### config.mk
export PLATFORM = ihp-sg13g2
export DESIGN_NAME = debug_page_sched
export DESIGN_NICKNAME = d
export VERILOG_FILES = /design/src/rtl/debug_page_sched.sv
export SDC_FILE = /design/constraint.sdc
export NUM_CORES = 1
export LEC_CHECK = 0
export ABC_AREA = 1
export BUFFER_PORTS_ARGS = -buffer_cell sg13g2_buf_4
export CELL_PAD_IN_SITES_DETAIL_PLACEMENT = 1
export CELL_PAD_IN_SITES_GLOBAL_PLACEMENT = 1
export CORE_UTILIZATION = 45
export CTS_CLUSTER_SIZE = 4
export DETAILED_ROUTE_END_ITERATION = 7
export GPL_TIMING_DRIVEN = 0
export PLACE_DENSITY = 0.81
export SKIP_CTS_REPAIR_TIMING = 1
export SYNTH_ARGS = -nofsm -noshare
export SYNTH_HDL_FRONTEND = slang
export SYNTH_SLANG_ARGS = --single-unit
### constraint.sdc
create_clock -name clk -period 1.96 [get_ports clk]
set_clock_uncertainty 0.05 [all_clocks]
set_input_delay 0.392 -clock clk [delete_from_list [all_inputs] [get_ports clk]]
set_output_delay 0.392 -clock clk [all_outputs]
set_load 0.03 [all_outputs]
### src/rtl/debug_page_sched.sv
// debug_page_sched: debounces the board switches and step button, then picks the LED debug
// page (manual, auto-scan, single-step, freeze) and registers the mux output onto the LEDs.
module debug_page_sched #(
    parameter int PAGE_COUNT      = 41,
    parameter int DWELL_CYCLES    = 25000000,
    parameter int DEBOUNCE_CYCLES = 250000
) (
    input  logic        clk,
    input  logic        rst,
    input  logic [15:0] sw,
    input  logic        btn_step,
    input  logic [15:0] page_data,
    output logic [15:0] page_sel,
    output logic [15:0] led_data,
    output logic        page_changed,
    output logic [1:0]  mode
);

    localparam int PW  = (PAGE_COUNT > 1) ? $clog2(PAGE_COUNT) : 1;
    localparam int DBW = $clog2(DEBOUNCE_CYCLES);
    localparam int DWW = $clog2(DWELL_CYCLES);

    localparam logic [PW-1:0]  PAGE_LAST = PW'(PAGE_COUNT - 1);
    localparam logic [DBW-1:0] DB_LAST   = DBW'(DEBOUNCE_CYCLES - 1);
    localparam logic [DWW-1:0] DW_LAST   = DWW'(DWELL_CYCLES - 1);

    typedef enum logic [1:0] {
        MODE_MANUAL = 2'b00,
        MODE_AUTO   = 2'b01,
        MODE_STEP   = 2'b10,
        MODE_FREEZE = 2'b11
    } mode_t;

    logic [15:0]    sw_s1_q, sw_s2_q, sw_prev_q;
    logic [15:0]    sw_db_q, sw_db_d;
    logic [DBW-1:0] sw_cnt_q, sw_cnt_d;

    logic           btn_s1_q, btn_s2_q, btn_prev_q;
    logic           btn_db_q, btn_db_d, btn_db_dly_q;
    logic [DBW-1:0] btn_cnt_q, btn_cnt_d;

    mode_t          mode_q, mode_d, sw_mode;
    logic [PW-1:0]  page_q, page_d, page_inc;
    logic [DWW-1:0] dwell_q, dwell_d;
    logic [15:0]    led_q, led_d;
    logic           changed_q;
    logic           step_evt;
    logic           unused_sw_mid;

    // cnt counts consecutive sightings of the same synchronised value that differs from the
    // debounced copy; a new value (vs. the previous sighting) restarts the count at one.
    always_comb begin
        sw_db_d  = sw_db_q;
        sw_cnt_d = sw_cnt_q;
        if (sw_s2_q == sw_db_q) begin
            sw_cnt_d = '0;
        end else if (sw_s2_q != sw_prev_q) begin
            sw_cnt_d = DBW'(1);
        end else if (sw_cnt_q == DB_LAST) begin
            sw_db_d  = sw_s2_q;
            sw_cnt_d = '0;
        end else begin
            sw_cnt_d = sw_cnt_q + DBW'(1);
        end
    end

    always_comb begin
        btn_db_d  = btn_db_q;
        btn_cnt_d = btn_cnt_q;
        if (btn_s2_q == btn_db_q) begin
            btn_cnt_d = '0;
        end else if (btn_s2_q != btn_prev_q) begin
            btn_cnt_d = DBW'(1);
        end else if (btn_cnt_q == DB_LAST) begin
            btn_db_d  = btn_s2_q;
            btn_cnt_d = '0;
        end else begin
            btn_cnt_d = btn_cnt_q + DBW'(1);
        end
    end

    assign step_evt      = btn_db_q & ~btn_db_dly_q;
    assign sw_mode       = mode_t'(sw_db_q[15:14]);
    assign page_inc      = (page_q == PAGE_LAST) ? '0 : page_q + PW'(1);
    assign unused_sw_mid = ^sw_db_q[13:8];

    // A mode change takes the whole cycle: no advance, dwell restarts from zero.
    always_comb begin
        mode_d  = mode_q;
        page_d  = page_q;
        dwell_d = '0;
        led_d   = led_q;
        if (sw_mode != mode_q) begin
            mode_d = sw_mode;
        end else begin
            case (mode_q)
                MODE_MANUAL: begin
                    if (int'(sw_db_q[7:0]) < PAGE_COUNT) page_d = PW'(sw_db_q[7:0]);
                end
                MODE_AUTO: begin
                    if (dwell_q == DW_LAST) page_d = page_inc;
                    else                    dwell_d = dwell_q + DWW'(1);
                end
                MODE_STEP: begin
                    if (step_evt) page_d = page_inc;
                end
                default: ;
            endcase
        end
        if (mode_q != MODE_FREEZE) led_d = page_data;
    end

    always_ff @(posedge clk or negedge rst) begin
        if (!rst) begin
            sw_s1_q      <= '0;
            sw_s2_q      <= '0;
            sw_prev_q    <= '0;
            sw_db_q      <= '0;
            sw_cnt_q     <= '0;
            btn_s1_q     <= 1'b0;
            btn_s2_q     <= 1'b0;
            btn_prev_q   <= 1'b0;
            btn_db_q     <= 1'b0;
            btn_db_dly_q <= 1'b0;
            btn_cnt_q    <= '0;
            mode_q       <= MODE_MANUAL;
            page_q       <= '0;
            dwell_q      <= '0;
            led_q        <= '0;
            changed_q    <= 1'b0;
        end else begin
            sw_s1_q      <= sw;
            sw_s2_q      <= sw_s1_q;
            sw_prev_q    <= sw_s2_q;
            sw_db_q      <= sw_db_d;
            sw_cnt_q     <= sw_cnt_d;
            btn_s1_q     <= btn_step;
            btn_s2_q     <= btn_s1_q;
            btn_prev_q   <= btn_s2_q;
            btn_db_q     <= btn_db_d;
            btn_db_dly_q <= btn_db_q;
            btn_cnt_q    <= btn_cnt_d;
            mode_q       <= mode_d;
            page_q       <= page_d;
            dwell_q      <= dwell_d;
            led_q        <= led_d;
            changed_q    <= (page_d != page_q);
        end
    end

    assign page_sel     = 16'(page_q);
    assign led_data     = led_q;
    assign page_changed = changed_q;
    assign mode         = mode_q;

endmodule
==> results.yml, run 1 <==
worst_setup_path:
  endpoint: "dwell_q[24]"
  r2r_end: "dwell_q[24]"
  r2r_start: "dwell_q[0]"
  cp-start-kind: "flop"
  slowest_stage: "dfrbpq_1"
  crit_chain: "nand2_2 -> nor3_2 -> nand4_1 -> buf_2 -> nor3_2 -> nand3_1 -> buf_2 -> nor3_2 -> nand3_1 -> nor3_2 -> nand3_1 -> nand2_1 -> nor2b_1"
  cp-startpoint: "dwell_q[0]"
  worstPathMaxFanout: 4
  critPathBufInv: 2
  cp-end-kind: "flop"
  reg2reg_depth: 13
  max_stage_delay_ns: 0.20
  cp_num_cells: 13
  reg2reg_slack_ns: 0.08
  crit_required_ns: 2.17
  crit_top_cell: "nor3_2"
  path_delay_family: "simple AND/OR/NAND/NOR gates"
  cp.arrival_ns: 2.09
  criticalPathCategory: "flop to flop"
die:
  fp.dieH_um: 201
  row_count: 43
  tapcell.inserted: 0
  initial_utilization_pct: 46.1
  core_mm2: 0.0268
  boundaryPins: 70
  die_w_um: 201
  die_area_mm2: 0.0403
pwr:
  netSwitchingFraction_pct: 14.9
  power_frac_comb_pct: 2.4
  p_leak_nw: 744
  seq_power_share_pct: 54.1
  ir_drop_mv: 7.21
  cellPowerDensity_mw_per_mm2: 523
  p_switching_w: 0.00119
  clkPwrFrac_pct: 43.5
  internal_power_w: 0.00681
clocking:
  htree_levels: 5
  cts_made_buffers: 49
  clock-sinks: 155
  cts_tree: "done"
  root_buffer: "buf_8"
  clkLatencyLatePin_ns: 0.37
  clk_pin_slew_worst_paths_ns: 0.03
  clockBufferDepth: 3
final_layout:
  nFillCells: 1686
  final_cell_mix: "155 x dfrbpq_1, 93 x inv_1, 86 x nand2_1"
  seq_area_mm2: 0.00759
  drive_gt1_share_pct: 16.1
  nets: 909
  finalNonFillerCells: 877
  utilization_pct: 57.0
  n_antenna_cell: 0
  multi_input_area_mm2: 0.00416
  area_growth_pct: 23.7
  final_common_cell: "dfrbpq_1"
routing:
  num_vias: 5236
  wl_per_cell_um: 26.7
  drt-total-wl_um: 23400
  dr_wl_metal4_um: 256
  ant_nets: 0
  firstDrtPassIters: 4
  viasPerCell: 5.97
  wl_metal3_um: 9330
  wl_metal2_um: 13800
  first_iter_violations: 252
  drc: 0
sta:
  fin_crit_ns: 1.88
  setup_violations: 0
  fin_crit_sh_pct: 95.8
  tightestPinTransition_ns: 0.313
  slew_headroom_pct: 87.5
  slew_viol_final: 0
  fanout_violations: 1
  setup_ws_ns: 0.0827
  hold_violations: 0
  clock.fmax_mhz: 533
placed_design:
  dp_hpwl_um: 17100
  io_buffers: 59
  place_congestion: 0.486
  dp.cells: 799
  dp_slack_ns: -0.260
grt:
  grt_max_degree: 17
  overflow: 0
  grt_pass1_wl_um: 36400
  first_global_vias: 5575
  antenna_found_initial: 0
  groute.usage.overall_pct: 7.75
yosys:
  syn_area_mm2: 0.0124
  synth_warnings: 1
  synth.avg_cell_area_um2: 17.8
  seq_area_frac_synth_pct: 61.4
  synth.distinct_cells: 30
  synth-seq-cells: 155
  ys.flop_type: "dfrbpq_1"
  yosysTopAreaCellShare_pct: 61.4
  yosys-top-cells-area: "dfrbpq_1 61%, nand2_1 5.3%, nor2_1 4.6%"
  synthCells: 694
  synth_area_leader_cell: "dfrbpq_1"
worst_hold_path:
  hold_class: "input pin to flop"
flow_run:
  max-cap-violations: 0
outcome:
  violations: "fanout limit"
  status: "finished, violations left"
==> per-layer routing <==
layer   GRT usage [%]  part of all wire [%]
Metal3           11.4                    40
Metal5              0                0.0043
Metal2           20.4                    59
Metal4          0.144                   1.1
==> synth_stat cells, types with 3 or more instances <==
| library cell | n |
|---|---|
| a21oi_1 | 22 |
| a22oi_1 | 6 |
| and2_1 | 3 |
| buf_1 | 20 |
| dfrbpq_1 | 155 |
| inv_1 | 89 |
| mux2_1 | 25 |
| nand2_1 | 90 |
| nand2_2 | 8 |
| nand2b_1 | 8 |
| nand3_1 | 22 |
| nand3b_1 | 3 |
| nand4_1 | 11 |
| nor2_1 | 79 |
| nor2_2 | 3 |
| nor2b_1 | 13 |
| nor2b_2 | 3 |
| nor3_1 | 48 |
| nor3_2 | 9 |
| nor4_1 | 10 |
| o21ai_1 | 31 |
| xnor2_1 | 10 |
| xor2_1 | 19 |
==> worst min-delay path by stage <==
stage / startpoint / to / cells after the start
global placement: btn_s1_q / btn_s2_q / 0
detailed placement: sw_s1_q[12] / sw_s2_q[12] / 0
global route: sw[14] / sw_s1_q[14] / 1
finish: sw[3] / sw_s1_q[3] / 1
CTS: sw[13] / sw_s1_q[13] / 1
floorplan: btn_s1_q / btn_s2_q / 0
==> power groups by stage <==
stage / clock (W) / combinational (W) / sequential, W
4_1_cts: 0.00353 / 0.000194 / 0.00433
6_report: 0.00348 / 0.000194 / 0.00433
2_1_floorplan: 0 / 0.0000551 / 0.00437
5_1_grt: 0.00367 / 0.000211 / 0.00433
3_5_place_dp: 0 / 0.000192 / 0.00436
3_3_place_gp: 0 / 0.000170 / 0.00437
==> cells by family (layout without fill, tap and decap cells) <==
kind of cell,count (synthesis),count (layout),share of synthesized area (%)
DFF,155,155,61.4
buffers and inverters,110,284,5.16
other,1,10,0.0587
muxes,25,25,3.67
AOI/OAI and AO/OA,60,60,4.53
and+or+nand+nor,314,314,21.8
xor gates and xnor gates,29,29,3.40
==> through the flow <==
| stage | total power (W) | area, um2 | setup TNS (ns) | hold WS (ns) |
|---|---|---|---|---|
| final | 0.00801 | 15300 | 0 | 0.0610 |
| after global routing | 0.00821 | 15300 | -0.268 | 0.0194 |
| after CTS | 0.00805 | 15100 | -2.79 | 0.0344 |
| after detailed placement | 0.00456 | 13600 | -2.56 | 0.135 |
| after global placement | 0.00454 | 13300 | -0.867 | 0.135 |
| after floorplan | 0.00443 | 12400 | 0 | 0.134 |
==> final cells by class <==
class | instances | share of cell area, %
Sequential cell | 155 | 49.6
Multi-Input combinational cell | 428 | 27.2
Clock buffer | 49 | 9.83
Timing Repair Buffer | 120 | 8.51
Inverter | 89 | 3.18
Buffer | 21 | 1.01
Tie cell | 10 | 0.474
Clock inverter | 5 | 0.178
==> sequential cells by signal, summed over array words and instances (netlist names) <==
| name | cells |
|---|---|
| page_q | 6 |
| led_data | 16 |
| page_changed | 1 |
| sw_db_q | 16 |
| btn_db_q | 1 |
| sw_s1_q | 16 |
| dwell_q | 25 |
| btn_s2_q | 1 |
| btn_s1_q | 1 |
| btn_cnt_q | 18 |
| sw_s2_q | 16 |
| btn_prev_q | 1 |
| mode | 2 |
| btn_db_dly_q | 1 |
| sw_cnt_q | 18 |
| sw_prev_q | 16 |
==> worst reg2reg max path: cells and delay by family (launching register included) <==
family,cells,stage delay [ns]
flops,1,0.20
buf+inv,2,0.25
simple gates,11,1.27
Power figures use the tool's default switching activity.
==> run 2, diff against run 1 <==
--- a/config.mk
+++ b/config.mk
@@ -9,12 +9,14 @@
 export BUFFER_PORTS_ARGS = -buffer_cell sg13g2_buf_4
 export CELL_PAD_IN_SITES_DETAIL_PLACEMENT = 1
 export CELL_PAD_IN_SITES_GLOBAL_PLACEMENT = 1
+export CORE_ASPECT_RATIO = 1.5
 export CORE_UTILIZATION = 45
 export CTS_CLUSTER_SIZE = 4
 export DETAILED_ROUTE_END_ITERATION = 7
 export GPL_TIMING_DRIVEN = 0
 export PLACE_DENSITY = 0.81
 export SKIP_CTS_REPAIR_TIMING = 1
+export SKIP_LAST_GASP = 1
 export SYNTH_ARGS = -nofsm -noshare
 export SYNTH_HDL_FRONTEND = slang
 export SYNTH_SLANG_ARGS = --single-unit
==> run 2 against run 1 <==
- count of clock-buffer cells in the layout did not move
- via count up 1.3%
- highest routed layer is now Metal4
- register-to-register slack gained 0.03 ns
- die area increased by 0.59%
- the run still ends with fanout limit unresolved
- clock power about the same
==> results.yml, run 2 (same netlist as run 1, synthesis figures left out) <==
clocking:
  cts_made_buffers: 49
  root_buffer: "buf_8"
  clockBufferDepth: 3
  clkLatencyLatePin_ns: 0.37
  clk_pin_slew_worst_paths_ns: 0.02
  htree_levels: 5
  clock-sinks: 155
  cts_tree: "done"
die:
  fp.dieH_um: 238
  die_area_mm2: 0.0406
  row_count: 53
  tapcell.inserted: 0
  boundaryPins: 70
  core_mm2: 0.0270
  initial_utilization_pct: 45.8
  die_w_um: 170
final_layout:
  finalNonFillerCells: 877
  area_growth_pct: 23.8
  final_cell_mix: "155 x dfrbpq_1, 92 x inv_1, 85 x nand2_1"
  final_common_cell: "dfrbpq_1"
  largest_reg_flops: 25
  utilization_pct: 56.7
  nFillCells: 1724
  reg_top3: "dwell_q: 25 flops, btn_cnt_q: 18 flops, sw_cnt_q: 18 flops"
  top_register: "dwell_q"
  drive_gt1_share_pct: 16.4
  nets: 909
  fin_area_mm2: 0.0153
  n_antenna_cell: 0
pwr:
  ir_drop_mv: 4.31
  cellPowerDensity_mw_per_mm2: 523
  p_leak_nw: 744
routing:
  dr_wl_metal4_um: 707
  wl_per_cell_um: 27.0
  ant_nets: 0
  drc: 0
  first_iter_violations: 213
  drt-total-wl_um: 23700
  firstDrtPassIters: 4
  wl_metal2_um: 14000
  num_vias: 5305
  wl_metal3_um: 8970
  viasPerCell: 6.05
  top_layer: "Metal4"
worst_setup_path:
  cp-end-kind: "flop"
  path_delay_family: "simple AND/OR/NAND/NOR gates"
  cp.arrival_ns: 2.04
  reg2reg_depth: 10
  worstPathMaxFanout: 8
  cp-start-kind: "flop"
  crit_chain: "xor2_1 -> nor4_2 -> nand4_1 -> nor2_2 -> nand2_2 -> inv_2 -> nand2_2 -> buf_2 -> buf_2 -> mux2_1"
  reg2reg_slack_ns: 0.12
  cp_num_cells: 10
  crit_required_ns: 2.16
  max_stage_delay_ns: 0.23
  critPathBufInv: 3
  criticalPathCategory: "flop to flop"
  slowest_stage: "dfrbpq_1"
grt:
  groute.usage.overall_pct: 7.96
  grt_max_degree: 17
  overflow: 0
  grt_pass1_wl_um: 37100
  antenna_found_initial: 0
  first_global_vias: 5394
sta:
  fin_crit_ns: 1.84
  setup_violations: 0
  fanout_violations: 1
  fin_crit_sh_pct: 94.0
  slew_viol_final: 0
  hold_violations: 0
  clock.fmax_mhz: 543
  fin_setup_tns_ns: 0
  slew_headroom_pct: 86.4
  tightestPinTransition_ns: 0.341
placed_design:
  dp_hpwl_um: 17400
  place_congestion: 0.485
  dp.cells: 799
  placed_area_mm2: 0.0136
  io_buffers: 59
outcome:
  status: "finished, violations left"
  violations: "fanout limit"
worst_hold_path:
  hold_depth: 1
  hold_class: "input pin to flop"
flow_run:
  max-cap-violations: 0
[run 2: where the power goes]
group | internal, W | switching (W) | total (W)
clock network | 0.00243 | 0.00106 | 0.00349
logic | 0.0000848 | 0.000110 | 0.000195
registers | 0.00430 | 0.0000268 | 0.00433
total | 0.00681 | 0.00120 | 0.00801
[run 2: area by class of cell]
cell class | count | area [um2] | area share [%]
timing repair buffer | 120 | 1310 | 8.55
buffer | 21 | 154 | 1.01
inverter | 89 | 488 | 3.19
tie | 10 | 72.6 | 0.474
clock buffer | 49 | 1500 | 9.82
clock inverter | 5 | 27.2 | 0.178
sequential | 155 | 7590 | 49.6
multi-input combinational | 428 | 4170 | 27.2
[run 2: worst paths after layout]
path,from,endpoint
max reg2reg,sw_s2_q[13],sw_db_q[6]
min in group asynchronous,rst,dwell_q[22]
min reg2reg,sw_s1_q[12],sw_s2_q[12]
max in group asynchronous,rst,sw_cnt_q[9]
min,sw[8],sw_s1_q[8]
max,sw_s2_q[13],sw_db_q[6]
[run 2: worst reg2reg max path, delay by kind of cell, from the launching register on]
family	cells	stage delay, ns
and+or+nand+nor	5	0.81
buffers and inverters	3	0.35
DFF	1	0.23
muxes	1	0.16
xor gates and xnor gates	1	0.13
[run 2: metal layers]
metal   up-vias  track usage, %
Metal1     2747               -
Metal2     2454            22.4
Metal3      104            10.6
Metal4        0          0.0217
Metal5        -               0
[run 2: through the flow]
step	worst slack, ns	power, W	hold WS [ns]
finish	0.117	0.00801	0.0596
global route	-0.0623	0.00822	0.0232
CTS	-0.388	0.00806	0.0392
detailed placement	-0.288	0.00455	0.135
global placement	-0.0764	0.00454	0.134
floorplan	0.423	0.00443	0.134
